### src/rtl/alarm_pkg.sv
// alarm_pkg: shared state encoding and default timing constants for the alarm trigger.
package alarm_pkg;
  localparam logic [1:0] ST_IDLE    = 2'd0;
  localparam logic [1:0] ST_RING    = 2'd1;
  localparam logic [1:0] ST_SNOOZE  = 2'd2;
  localparam logic [1:0] ST_LOCKOUT = 2'd3;
  typedef enum logic [1:0] {
    IDLE    = ST_IDLE,
    RING    = ST_RING,
    SNOOZE  = ST_SNOOZE,
    LOCKOUT = ST_LOCKOUT
  } state_t;
  localparam int DEF_TICKS_PER_SEC  = 1000;
  localparam int DEF_RING_SECONDS   = 60;
  localparam int DEF_SNOOZE_SECONDS = 300;
  localparam int DEF_MAX_SNOOZE     = 3;
endpackage

### src/rtl/btn_edge.sv
// btn_edge: rising-edge detector for a debounced level button, one history register.
module btn_edge (
  input  logic clk1khz,
  input  logic rst,
  input  logic in,
  output logic rise
);
  logic r_prev;
  always_ff @(posedge clk1khz or posedge rst)
    if (rst) r_prev <= 1'b0;
    else     r_prev <= in;
  assign rise = in & ~r_prev;
endmodule

### src/rtl/alarm_trigger.sv
// alarm_trigger: ring/snooze/lockout sequencer driven by an hour:minute alarm match.
module alarm_trigger
  import alarm_pkg::*;
#(
  parameter int TICKS_PER_SEC  = DEF_TICKS_PER_SEC,
  parameter int RING_SECONDS   = DEF_RING_SECONDS,
  parameter int SNOOZE_SECONDS = DEF_SNOOZE_SECONDS,
  parameter int MAX_SNOOZE     = DEF_MAX_SNOOZE
) (
  input  logic       clk1khz,
  input  logic       rst,
  input  logic       enable,
  input  logic [4:0] cur_hour,
  input  logic [5:0] cur_min,
  input  logic [4:0] alm_hour,
  input  logic [5:0] alm_min,
  input  logic       stop_btn,
  input  logic       snooze_btn,
  output logic       on,
  output logic       snoozing
);
  localparam logic [31:0] RING_LAST = 32'(RING_SECONDS * TICKS_PER_SEC - 1);
  localparam logic [31:0] SNZ_LAST  = 32'(SNOOZE_SECONDS * TICKS_PER_SEC - 1);
  localparam logic [7:0]  SNZ_MAX   = 8'(MAX_SNOOZE);
  state_t      r_state;
  logic [31:0] r_cnt;
  logic [7:0]  r_snz;
  logic        w_match, w_stop, w_snooze, w_snz_ok;
  assign w_match  = enable && cur_hour == alm_hour && cur_min == alm_min;
  assign w_snz_ok = w_snooze && r_snz < SNZ_MAX;
  btn_edge u_stop (.clk1khz(clk1khz), .rst(rst), .in(stop_btn), .rise(w_stop));
  btn_edge u_snz  (.clk1khz(clk1khz), .rst(rst), .in(snooze_btn), .rise(w_snooze));
  // The duration counter restarts on every transition; each branch that moves state clears it.
  always_ff @(posedge clk1khz or posedge rst)
    if (rst) begin
      r_state <= IDLE;
      r_cnt   <= '0;
      r_snz   <= '0;
    end else if (!enable) begin
      r_state <= IDLE;
      r_cnt   <= '0;
      r_snz   <= '0;
    end else begin
      r_cnt <= r_cnt + 32'd1;
      case (r_state)
        IDLE:
          if (w_match) begin
            r_state <= RING;
            r_cnt   <= '0;
            r_snz   <= '0;
          end
        RING:
          if (w_stop) begin
            r_state <= LOCKOUT;
            r_cnt   <= '0;
          end else if (w_snz_ok) begin
            r_state <= SNOOZE;
            r_cnt   <= '0;
            r_snz   <= r_snz + 8'd1;
          end else if (r_cnt == RING_LAST) begin
            r_state <= LOCKOUT;
            r_cnt   <= '0;
          end
        SNOOZE:
          if (w_stop) begin
            r_state <= LOCKOUT;
            r_cnt   <= '0;
          end else if (r_cnt == SNZ_LAST) begin
            r_state <= RING;
            r_cnt   <= '0;
          end
        default:
          if (!w_match) begin
            r_state <= IDLE;
            r_cnt   <= '0;
          end
      endcase
    end
  assign on       = r_state == RING;
  assign snoozing = r_state == SNOOZE;
endmodule

### config.mk
export PLATFORM = asap7
export DESIGN_NAME = alarm_trigger
export DESIGN_NICKNAME = d
export VERILOG_FILES = /design/src/rtl/alarm_pkg.sv /design/src/rtl/btn_edge.sv /design/src/rtl/alarm_trigger.sv
export SDC_FILE = /design/constraint.sdc
export NUM_CORES = 1
export LEC_CHECK = 0
export ABC_AREA = 1
export BUFFER_PORTS_ARGS = -buffer_cell BUFx2_ASAP7_75t_R
export CAP_MARGIN = 40
export CELL_PAD_IN_SITES_DETAIL_PLACEMENT = 1
export CELL_PAD_IN_SITES_GLOBAL_PLACEMENT = 2
export CORE_MARGIN = 1
export CORE_UTILIZATION = 41
export CORNER = WC
export DETAILED_ROUTE_END_ITERATION = 8
export GPL_ROUTABILITY_DRIVEN = 0
export PLACE_DENSITY_LB_ADDON = 0.1
export SYNTH_ARGS = -nofsm -noshare
export SYNTH_HDL_FRONTEND = slang
export SYNTH_SLANG_ARGS = --single-unit
### constraint.sdc
# times in ps, capacitances in fF
create_clock -name clk1khz -period 490 [get_ports clk1khz]
set_clock_uncertainty 5 [all_clocks]
set_input_delay 73.5 -clock clk1khz [delete_from_list [all_inputs] [get_ports clk1khz]]
set_output_delay 73.5 -clock clk1khz [all_outputs]
set_load 1 [all_outputs]
# Yosys cells after proc, flatten, opt, wreduce, memory -nomap -nowiden

Cells that the tools add are included.

Output and inout bits: 2
Register bits after elaboration: 44
ROM bits: 0
Memory bits (writable): 0
Bits in latches: 0
Memories: 0
Word-level logic and storage cells: 54
Input port bits: 27

Shift operators: 0
Div/mod/pow operators: 0
Mux-type cells: 23
$add $sub $neg: 2
Magnitude comparators: 1
Reduce and logical (&&, ||, !) cells: 6
Bitwise gates (word level): 4
Multiply operators: 0
Equality and inequality tests: 13

Operators with widths:

| kind                                                   | number |
|---|---|
| 2-to-1 mux 32 bit                                      | 8 |
| case mux 32 bit (3 select lines)                       | 1 |
| adder 32 x 1 -> 32 bit (second input constant)         | 1 |
| equality test 32 x 16 -> 1 bit (second input constant) | 1 |
| equality test 32 x 19 -> 1 bit (second input constant) | 1 |
| 2-to-1 mux 8 bit                                       | 4 |
| 2-to-1 mux 2 bit                                       | 8 |
| case mux 8 bit (2 select lines)                        | 1 |
| adder 8 x 1 -> 8 bit (second input constant)           | 1 |
| < comparator 8 x 2 -> 1 bit (second input constant)    | 1 |
| AND reduction 4 bit                                    | 2 |
| equality test 6 bit                                    | 1 |
| inequality test 3 bit (second input constant)          | 2 |
| case mux 2 bit (3 select lines)                        | 1 |
| equality test 5 bit                                    | 1 |
| inequality test 5 x 2 -> 1 bit (second input constant) | 1 |
| inequality test 5 x 4 -> 1 bit (second input constant) | 1 |
| inequality test 4 x 2 -> 1 bit (second input constant) | 1 |
| logical AND 1 bit                                      | 3 |
| inequality test 3 x 1 -> 1 bit (second input constant) | 1 |
| inequality test 3 x 2 -> 1 bit (second input constant) | 1 |
| bitwise AND 1 bit                                      | 2 |
| equality test 2 x 1 -> 1 bit (second input constant)   | 1 |
| equality test 2 bit (second input constant)            | 1 |
| other kinds (2)                                        | 3 |

# Depth between registers and ports, before layout

Gate-level depths: netlist of the first run.

Depth after elaboration: 7
Mapped depth: 13
Depth with buffers taken out: 11

# Cells and area by module

From an unflattened synthesis of the first run, not the netlist that was laid out.

Cells, all modules: 346
Area total of the unflattened synthesis: 45.300 um^2

Modules (own cells, without submodules):

| module        | instances | cells each | sequential area each (um^2) | area an instance (um^2) |
|---|---|---|---|---|
| alarm_trigger | 1         | 338        | 15.921                      | 44.075 |
| btn_edge      | 2         | 4          | 0.379                       | 0.612 |

# Worst setup path before layout of the first run

OpenSTA, ideal clock, no wires.

Kind: reg-to-reg
Start point: reg r_cnt[2]
End point: reg r_cnt[20]
Buffers on the path: 0
Stages on the path, launching flop included: 10
Path slack: 35.5 ps
Data arrival time: 415.0 ps
Period minus slack after synthesis: 454.5 ps
Required time: 450.5 ps
Library setup time: 34.5 ps
Cells stage by stage: DFFASRHQNx1 > NOR2x2 > NAND2x1 > NOR3x2 > NAND2x2 > NOR2x2 > NAND2x2 > NOR2x1 > XOR2x2 > NOR2x2

Word-level cells in the longest chain between the ends: 6
Elaborated cells between the ends (all ways): 12
Classes of those cells: 1 x add/sub; 2 x eq/ne; 9 x mux

RTL lines:

| element                                                                         | line                                     | text |
|---|---|---|
| start: declaration                                                              | alarm_trigger.sv:26                      | `logic [31:0] r_cnt;` |
| start signal: assignment                                                        | alarm_trigger.sv:44                      | `r_cnt <= r_cnt + 32'd1;` |
| adder 32 x 1 -> 32 bit / equality test 32 x 16 -> 1 bit (equally long branches) | alarm_trigger.sv:44, alarm_trigger.sv:60 |  |
| 2-to-1 mux 32 bit                                                               | alarm_trigger.sv:60                      | `end else if (r_cnt == RING_LAST) begin` |
| 2-to-1 mux 32 bit                                                               | alarm_trigger.sv:56                      | `end else if (w_snz_ok) begin` |
| 2-to-1 mux 32 bit                                                               | alarm_trigger.sv:53                      | `if (w_stop) begin` |
| case mux 32 bit (3 select lines) *                                              | alarm_trigger.sv:45                      | `case (r_state)` |
| 2-to-1 mux 32 bit *                                                             | alarm_trigger.sv:39                      | `end else if (!enable) begin` |

Every way passes the cells marked *; elsewhere a longest branch is shown, timed or not.
A chain may end at the register's enable or synchronous reset.

# Worst setup path in the final report of the first run

Start point: reg r_cnt[6]
End point: reg r_cnt[4]

Word-level cells in the longest chain between the ends: 6
Elaborated cells between the ends (all ways): 9
Classes of those cells: 2 x eq/ne; 7 x mux

RTL lines:

| element                            | line |
|---|---|
| equality test 32 x 16 -> 1 bit     | alarm_trigger.sv:60 |
| 2-to-1 mux 32 bit                  | alarm_trigger.sv:60 |
| 2-to-1 mux 32 bit                  | alarm_trigger.sv:56 |
| 2-to-1 mux 32 bit                  | alarm_trigger.sv:53 |
| case mux 32 bit (3 select lines) * | alarm_trigger.sv:45 |
| 2-to-1 mux 32 bit *                | alarm_trigger.sv:39 |

Marked as above.

==> impl_metrics.toml, run 1 <==
[route]
drc_errors = 0
wl_per_cell_um = 1.54
route.detailed.vias_per_inst = 5.53
number_of_nets_still_failing_antenna_checks_after_routing = 0
route.final.wire_length_um = 852
drt-initial-drc-count = 11
drt_pre_antenna_iters = 2
num_vias = 3058

[worst_setup_path]
worst-endpoint-arrival_ps = 514
critical-path-slowest-cell = "DFFASRHQNx1_ASAP7_75t_R"
critPathMaxFanout = 9
end_kind = "flip-flop"
critical_path.cell_chain = "NOR2x2, NAND2x2, INVx2, NAND2x1, NOR2x1, AOI21x1, NOR2x1, NAND2x1, OAI21x1, BUFx3, NOR3x2"
worst_ep_required_time_ps = 536
crit_path_start_kind = "flip-flop"
type_of_the_worst_setup_path = "flip-flop to flip-flop"
cpPeakStageDelay_ps = 117

[floorplanning]
die_x_um = 13.1
floorplan.rows = 40
die_area_um2 = 171
core_area_um2 = 119
die_height_um = 13.1
starting_utilization_of_the_core_area = 0.423
ports = 29

[logic_synthesis]
synthesis.yosys.warnings = 1
synth_cells = 367
synth.lib_cells_used.distinct = 36
mean_area_per_synthesized_cell_um2 = 0.137
syn_area_um2 = 50.3
synth_seq_cells = 44
synth_seq_area_share = 0.332

[sta]
layout_min_cycle_time_ps = 468
setup_ws_ps = 22.4
grt_setup_unrepaired = "false"
timing_hold_violations_final = 0
timing.slew.headroom = 0.503
tightestPinTransition_ps = 159
setup_viol = 0
fin_setup_tns_ps = 0
maxSlewViolCount = 0
min_period_over_period = 0.954
peak_freq_mhz = 2140

[placement]
placedCellCount = 537
placement.setup.worst_slack_ps = 15.6
detailedPlacementHpwl_um = 704
placement.io_buffers = 28

[power_and_ir_drop]
power-per-cell-area_mw_per_mm2 = 3730
switching_share = 0.458
ir_worst_vdd_mv = 3.14
p_int_w = 0.000118
power_frac_seq = 0.291
power_frac_comb = 0.479
leak_pwr_nw = 600
share_clk_of_total_power = 0.231
p_sw_w = 0.000100

[finish]
nets = 499
drive_above_1_share = 0.353
layout.cells.non_filler = 553
insertedDiodeCount = 0
final_cell_mix = "60 x NAND2x1_ASAP7_75t_R, 59 x BUFx2_ASAP7_75t_R, 58 x NOR2x1_ASAP7_75t_R"
synthToLayoutAreaGrowth_pct = 17.0
layout.cells.most_common = "NAND2x1_ASAP7_75t_R"

[cts]
clock_path_buffers = 2
htreeDepth = 2
tritoncts_num_sinks = 44
clkLatencyLatePin_ps = 83
cts-buffers-inserted = 5
cts.root.buffer_cell = "BUFx4_ASAP7_75t_R"
cts_tree = "done"
cts.clk_slew.worst_paths_ps = 39

[grt]
wire_length_of_the_first_global_routing_pass_um = 1450
pin_count_of_the_biggest_net_entering_global_routing = 24
grt_util_all_layers = 0.0670
overall_overflow_remaining_after_global_route = 0
first_global_vias = 3206

[hold_path]
min_path_type = "input port to flip-flop"

[outcome]
outcome = "complete, no violations"

[flow_run]
max_cap_violations = 0
## flip-flops by register name (all words and copies together), names as in the netlist
| register | cells |
|---|---|
| r_cnt | 32 |
| r_snz | 8 |
| r_state | 2 |
| u_snz.r_prev | 1 |
| u_stop.r_prev | 1 |
## power groups by stage
stage / Clock, W / Sequential [W] / Combinational (W)
after floorplan: 0 / 0.0000667 / 0.0000933
after CTS: 0.0000524 / 0.0000639 / 0.000104
after global routing: 0.0000550 / 0.0000643 / 0.000111
after global placement: 0 / 0.0000653 / 0.000103
final: 0.0000505 / 0.0000637 / 0.000105
after detailed placement: 0 / 0.0000656 / 0.000103
## layer usage
layer  wire, um  global-route usage
M5           28              0.0211
M4           36              0.0143
M2          342               0.144
M7            0                   0
M3          445               0.145
M6            0                   0
## metrics by stage
stage          hold WS, ps  area (um^2)  utilization  power [W]
3_3_place_gp          78.0         57.3        0.482   0.000168
5_1_grt               4.77         58.8        0.494   0.000230
4_1_cts               6.66         58.3        0.490   0.000220
6_report              10.4         58.8        0.494   0.000219
2_1_floorplan         49.6         52.2            -   0.000160
3_5_place_dp          78.3         57.3        0.482   0.000169
## Yosys cell counts (all sizes together)
cell type | n | share of area
OA21 | 7 | 0.014
NOR2 | 84 | 0.18
NOR3 | 8 | 0.036
AND4 | 1 | 0.0020
OR2 | 1 | 0.0017
XOR2 | 17 | 0.055
AOI21 | 6 | 0.014
OR4 | 3 | 0.0064
DFFASRHQN | 44 | 0.33
AO21 | 2 | 0.0035
NAND2 | 70 | 0.13
NAND3 | 7 | 0.022
OAI22 | 1 | 0.0029
AOI22 | 2 | 0.0058
AOI211 | 1 | 0.0035
INV | 50 | 0.046
AND3 | 9 | 0.016
AO22 | 1 | 0.0026
OR3 | 6 | 0.010
TIEHI | 1 | 0.00087
OAI21 | 12 | 0.028
AND2 | 18 | 0.035
BUF | 7 | 0.025
XNOR2 | 9 | 0.029
## path summary, 6_finish.rpt
path,start,end,slack (ps),cells past startpoint
min,snooze_btn,u_snz.r_prev,10,2
max reg2reg,r_cnt[6],r_cnt[4],22,11
min in group asynchronous,rst,u_snz.r_prev,13,2
max,r_cnt[6],r_cnt[4],22,11
min reg2reg,r_snz[4],r_snz[4],82,1
max in group asynchronous,rst,r_cnt[14],317,3
## final cells by class
| cell class | instances | area [um^2] |
|---|---|---|
| fillers | 871 | 60.2 |
| multi-input cells | 265 | 30.0 |
| flip-flops and latches | 44 | 16.7 |
| repair buffers | 62 | 4.69 |
| well taps | 80 | 2.33 |
| inverters | 50 | 2.32 |
| tie cells | 44 | 1.92 |
| clock buffers | 7 | 0.787 |
| clock inverters | 1 | 0.0729 |
## worst max-delay path: cells and delay by family, from the launching register on
family / cells / cell delay, ps
simple gates: 7 / 177
buf+inv: 2 / 84
compound gates: 2 / 46
flops: 1 / 117
## repair_timing
item	CTS	global route
endpoints found under the hold margin	2	0
setup buffers	0	6
resized for setup	0	0
setup endpoints to repair	0	14
hold buffers	2	0
## cell families after synthesis
family | count (synthesis) | synth area share
and+or+nand+nor | 207 | 0.439
AOI/OAI and AO/OA | 32 | 0.0742
other | 1 | 0.000870
DFF | 44 | 0.332
xor gates and xnor gates | 26 | 0.0835
buffers and inverters | 57 | 0.0707
Power figures use the tool's default switching activity.
==> inputs of run 2 (changes only) <==
Settings changed: CORE_ASPECT_RATIO from default to 0.7, CORE_UTILIZATION 41 to 40, SYNTH_HIERARCHICAL from default to 1, SYNTH_MINIMUM_KEEP_SIZE from default to 0.
==> impl_metrics.toml, run 2 <==
[route]
wl_per_cell_um = 1.63
wl_m4_um = 53
drc_errors = 0
drt-initial-drc-count = 34
num_vias = 3116
m2_length_um = 433
route.m3.wl_um = 348
route.detailed.vias_per_inst = 5.91
drt_pre_antenna_iters = 2
route.final.wire_length_um = 857
number_of_nets_still_failing_antenna_checks_after_routing = 0

[logic_synthesis]
mean_area_per_synthesized_cell_um2 = 0.131
synth.top_cells.by_area = "DFFASRHQNx1_ASAP7_75t_R 37%, NOR2x1_ASAP7_75t_R 11%, NAND2x1_ASAP7_75t_R 8.5%"
synth_seq_cells = 44
synth.lib_cells_used.distinct = 29
yosys.area.top_type_share = 0.368
ys.flop_type = "DFFASRHQNx1_ASAP7_75t_R"
synth_seq_area_share = 0.368
post-synth-top-count-cell = "NOR2x1_ASAP7_75t_R"
synth_common_cells = "58 x NOR2x1_ASAP7_75t_R, 44 x DFFASRHQNx1_ASAP7_75t_R, 44 x NAND2x1_ASAP7_75t_R"
postSynth.asyncResetShare = 1.00
synthesis.yosys.warnings = 34
syn_area_um2 = 45.3
synth_top_cell_by_area = "DFFASRHQNx1_ASAP7_75t_R"
synth_cells = 346

[worst_setup_path]
crit_path_start_kind = "flip-flop"
critPathMaxFanout = 6
worst-endpoint-arrival_ps = 517
r2r_end = "r_cnt[23]"
worstReg2RegStart = "r_cnt[1]"
regToRegSetupSlack_ps = 21
launching_instance_or_port_of_the_critical_path = "r_cnt[1]"
worst_ep_required_time_ps = 537
end_kind = "flip-flop"
type_of_the_worst_setup_path = "flip-flop to flip-flop"
reg2reg_depth = 9

[grt]
first_global_vias = 3072
wire_length_of_the_first_global_routing_pass_um = 1440
pin_count_of_the_biggest_net_entering_global_routing = 26
grt_util_all_layers = 0.0697
overall_overflow_remaining_after_global_route = 0

[cts]
cts.clk_slew.worst_paths_ps = 38
clkLatencyLatePin_ps = 83
htreeDepth = 2
cts-buffers-inserted = 5
cts.root.buffer_cell = "BUFx4_ASAP7_75t_R"
cts_tree = "done"
clock_path_buffers = 2
tritoncts_num_sinks = 44

[finish]
insertedDiodeCount = 0
final_cell_mix = "71 x BUFx2_ASAP7_75t_R, 58 x NOR2x1_ASAP7_75t_R, 44 x DFFASRHQNx1_ASAP7_75t_R, 44 x TIEHIx1_ASAP7_75t_R, 43 x NAND2x1_ASAP7_75t_R"
layout.cells.most_common = "BUFx2_ASAP7_75t_R"
finish.instance_area_um2 = 55.1
drive_above_1_share = 0.365
finish.utilization = 0.503
register_with_the_most_flip_flops = "r_cnt"
nets = 490
layout_top_registers = "r_cnt: 32 flops, r_snz: 8 flops, r_state: 2 flops"
synthToLayoutAreaGrowth_pct = 21.7
largest_reg_flops = 32

[sta]
peak_freq_mhz = 2130
fin_setup_tns_ps = 0
maxSlewViolCount = 0
setup_ws_ps = 20.6
layout_min_cycle_time_ps = 469
timing_hold_violations_final = 0
min_period_over_period = 0.958
timing.slew.headroom = 0.475
grt_setup_unrepaired = "false"
tightestPinTransition_ps = 168
setup_viol = 0

[hold_path]
min_delay_path_depth = 2
min_delay_worst_endpoint = "u_stop/r_prev"
holdCritStartpoint = "stop_btn"
min_path_type = "input port to flip-flop"

[floorplanning]
die_area_um2 = 160
ports = 29
starting_utilization_of_the_core_area = 0.413
die_height_um = 10.9
floorplan.rows = 32
die_x_um = 14.7
core_area_um2 = 110

[outcome]
outcome = "complete, no violations"

[flow_run]
max_cap_violations = 0

[power_and_ir_drop]
ir_worst_vdd_mv = 1.29
power-per-cell-area_mw_per_mm2 = 3310
leak_pwr_nw = 598

[placement]
dpl-instance-area_um2 = 53.6
placement.setup.worst_slack_ps = 5.64
placement.io_buffers = 28
detailedPlacementHpwl_um = 714
-- run 2: how the worst max path moves through the flow --
stage / end / cells past startpoint / slack [ps]
finish: r_cnt[23] / 9 / 21
global route: r_cnt[11] / 10 / 2
CTS: r_cnt[3] / 11 / 2
detailed placement: r_cnt[23] / 9 / 6
global placement: r_cnt[23] / 9 / 11
floorplan: r_cnt[21] / 10 / 15
-- run 2: report_power, final --
group	switching [W]	total [W]	leakage, nW	internal [W]
combinational	0.0000451	0.0000754	503	0.0000298
sequential	0.00000417	0.0000583	81.1	0.0000541
clock	0.0000269	0.0000489	13.9	0.0000220
-- run 2: critical path, stage by stage, from the launching register on --
cell and delay [ps]:
DFFASRHQNx1_ASAP7_75t_R 117, NOR2x2_ASAP7_75t_R 29, NAND2x2_ASAP7_75t_R 18, BUFx2_ASAP7_75t_R 39, NOR2x1_ASAP7_75t_R 31, AND2x2_ASAP7_75t_R 55
NAND3x2_ASAP7_75t_R 34, BUFx2_ASAP7_75t_R 46, OR3x1_ASAP7_75t_R 47, AOI21x1_ASAP7_75t_R 18
-- run 2: final cells by class --
cell class / instances / area [um^2]
timing repair buffer: 74 / 5.58
sequential: 44 / 16.7
tap: 64 / 1.87
clock buffer: 6 / 0.714
multi-input combinational: 249 / 26.2
tie: 44 / 1.92
clock inverter: 1 / 0.0875
inverter: 45 / 2.06
fill: 793 / 54.5
-- run 2: per-stage QoR --
stage	power, W	instances	hold WS, ps
finish	0.000183	527	10.4
global route	0.000191	527	7.19
CTS	0.000184	524	7.58
detailed placement	0.000135	514	78.4
global placement	0.000134	514	78.2
floorplan	0.000119	387	46.4
-- run 2: logic make-up (layout without fill, tap and decap cells) --
logic type | count (synthesis) | after routing | synth area share
simple gates | 184 | 184 | 0.383
buf+inv | 50 | 126 | 0.0550
flops | 44 | 44 | 0.368
compound gates | 39 | 39 | 0.0988
xor+xnor | 26 | 26 | 0.0921
other cells | 3 | 44 | 0.00290
-- run 2: timing repair --
action | CTS | global route
hold buffers | 3 | 0
setup buffers | 0 | 3
resized for setup | 0 | 6
hold endpoints to repair | 4 | 0
endpoints found under the setup margin | 0 | 14
-- run 2: layer usage --
layer / global-route usage / share of wire
M6: 0 / 0
M3: 0.113 / 0.41
M7: 0 / 0
M4: 0.0268 / 0.062
M5: 0.0169 / 0.026
M2: 0.189 / 0.51
==> inputs of run 3 (changes only) <==
==> constraint.sdc (replaced) <==
# times in ps, capacitances in fF
create_clock -name clk1khz -period 490 [get_ports clk1khz]
set_clock_uncertainty 5 [all_clocks]
set_input_delay 24.5 -clock clk1khz [delete_from_list [all_inputs] [get_ports clk1khz]]
set_output_delay 24.5 -clock clk1khz [all_outputs]
set_load 1 [all_outputs]
==> impl_metrics.toml, run 3 (synthesized netlist as in run 2, its figures left out) <==
[finish]
register_with_the_most_flip_flops = "r_cnt"
layout.cells.most_common = "BUFx2_ASAP7_75t_R"
layout_top_registers = "r_cnt: 32 flops, r_snz: 8 flops, r_state: 2 flops"
multiInputGateArea_um2 = 26.0
finish.utilization = 0.500
nets = 491
register_area_um2 = 16.7
n_fill_cell = 802
insertedDiodeCount = 0
largest_reg_flops = 32
drive_above_1_share = 0.359
synthToLayoutAreaGrowth_pct = 21.0
final_cell_mix = "72 x BUFx2_ASAP7_75t_R, 58 x NOR2x1_ASAP7_75t_R, 44 x NAND2x1_ASAP7_75t_R, 44 x DFFASRHQNx1_ASAP7_75t_R, 44 x TIEHIx1_ASAP7_75t_R"

[route]
number_of_nets_still_failing_antenna_checks_after_routing = 0
wl_per_cell_um = 1.67
drc_errors = 0
route.final.wire_length_um = 881
drt-initial-drc-count = 45
num_vias = 3210
route.detailed.vias_per_inst = 6.07
drt_pre_antenna_iters = 3

[worst_setup_path]
worst_ep_required_time_ps = 542
critPathMaxFanout = 10
worstReg2RegStart = "r_cnt[13]"
crit_path_start_kind = "flip-flop"
worst-endpoint-arrival_ps = 526
end_kind = "flip-flop"
type_of_the_worst_setup_path = "flip-flop to flip-flop"
launching_instance_or_port_of_the_critical_path = "r_cnt[13]"

[placement]
placement.io_buffers = 28
detailedPlacementHpwl_um = 712

[sta]
setup_viol = 0
peak_freq_mhz = 2110
fin_setup_tns_ps = 0
grt_setup_unrepaired = "true"
layout_min_cycle_time_ps = 473
tightestPinTransition_ps = 251
timing_hold_violations_final = 0
min_period_over_period = 0.966
maxSlewViolCount = 0
timing.slew.headroom = 0.217

[grt]
grt_busiest_layer = "M2"
overall_overflow_remaining_after_global_route = 0
use_m2 = 0.194
first_global_vias = 3084
grt_util_all_layers = 0.0711
global_route.usage.m4 = 0.0211
wire_length_of_the_first_global_routing_pass_um = 1440
grt_util_m3 = 0.118
pin_count_of_the_biggest_net_entering_global_routing = 37

[power_and_ir_drop]
ir_worst_vdd_mv = 1.18
share_clk_of_total_power = 0.266
power_frac_seq = 0.322
p_sw_w = 0.0000802
power-per-cell-area_mw_per_mm2 = 3290
leak_pwr_nw = 587
p_total_w = 0.000180
power_frac_comb = 0.412
switching_share = 0.444
p_int_w = 0.0000997

[floorplanning]
floorplan.rows = 32
die_height_um = 10.9
die_x_um = 14.7
core_area_um2 = 110
die_area_um2 = 160
ports = 29
starting_utilization_of_the_core_area = 0.413

[flow_run]
max_cap_violations = 0

[cts]
cts_tree = "done"
cts-buffers-inserted = 5
clkLatencyLatePin_ps = 85
htreeDepth = 2
tritoncts_num_sinks = 44
cts.clk_slew.worst_paths_ps = 43
cts.root.buffer_cell = "BUFx4_ASAP7_75t_R"
clock_path_buffers = 2

[hold_path]
min_path_type = "input port to flip-flop"
holdCritStartpoint = "snooze_btn"

[outcome]
outcome = "complete, no violations"
run 3: layout make-up:
cell class              instances  share of cell area
flip-flops and latches         44               0.304
repair buffers                 75               0.101
well taps                      64              0.0340
clock inverters                 3             0.00505
clock buffers                   5             0.00931
tie cells                      44              0.0351
multi-input cells             249               0.474
inverters                      45              0.0372
run 3: final timing paths:
path	to	slack (ps)	cells past startpoint
worst max-delay path	r_cnt[21]	17	10
worst max register to register	r_cnt[21]	17	10
worst min register to register	r_snz[2]	84	1
min in group asynchronous	u_stop/r_prev	14	5
worst min-delay path	u_snz/r_prev	11	4
max in group asynchronous	r_cnt[3]	283	5
run 3: what timing repair did:
item                                    CTS  global route
endpoints found under the setup margin    0            23
hold endpoints to repair                 25             0
hold buffers                             11             0
setup buffers                             0             4
resized for setup                         0             2
run 3: critical path, cell delays in order, from the launching register on:
cell                     delay (ps)
DFFASRHQNx1_ASAP7_75t_R         122
AND2x2_ASAP7_75t_R               49
NAND2x1_ASAP7_75t_R              21
NOR2x1_ASAP7_75t_R               21
NAND2x1_ASAP7_75t_R              25
OAI21x1_ASAP7_75t_R              22
NAND2x2_ASAP7_75t_R              26
NOR2x1_ASAP7_75t_R               19
AOI21x1_ASAP7_75t_R              42
BUFx3_ASAP7_75t_R                54
OA21x2_ASAP7_75t_R               38
run 3: metrics by stage:
stage,hold slack (ps),instance area [um^2],setup slack [ps],instances
global placement,29.2,52.9,18.9,506
finish,10.7,54.8,16.5,529
global route,6.11,54.8,-2.20,529
detailed placement,29.4,52.9,11.7,506
CTS,7.94,54.5,5.13,525
floorplan,-2.59,47.1,15.1,387
run 3: power groups by stage:
stage / Combinational (W) / Clock (W) / Sequential (W)
detailed placement: 0.0000729 / 0 / 0.0000598
floorplan: 0.0000602 / 0 / 0.0000590
CTS: 0.0000742 / 0.0000492 / 0.0000581
global placement: 0.0000724 / 0 / 0.0000597
global route: 0.0000789 / 0.0000518 / 0.0000584
finish: 0.0000743 / 0.0000480 / 0.0000581
run 3: layer usage:
metal  wire length (um)  up-vias
M1                    -     1260
M2                  446     1827
M3                  359       95
M4                   50       28
M5                   23        0
M6                    0        0
M7                    0        -
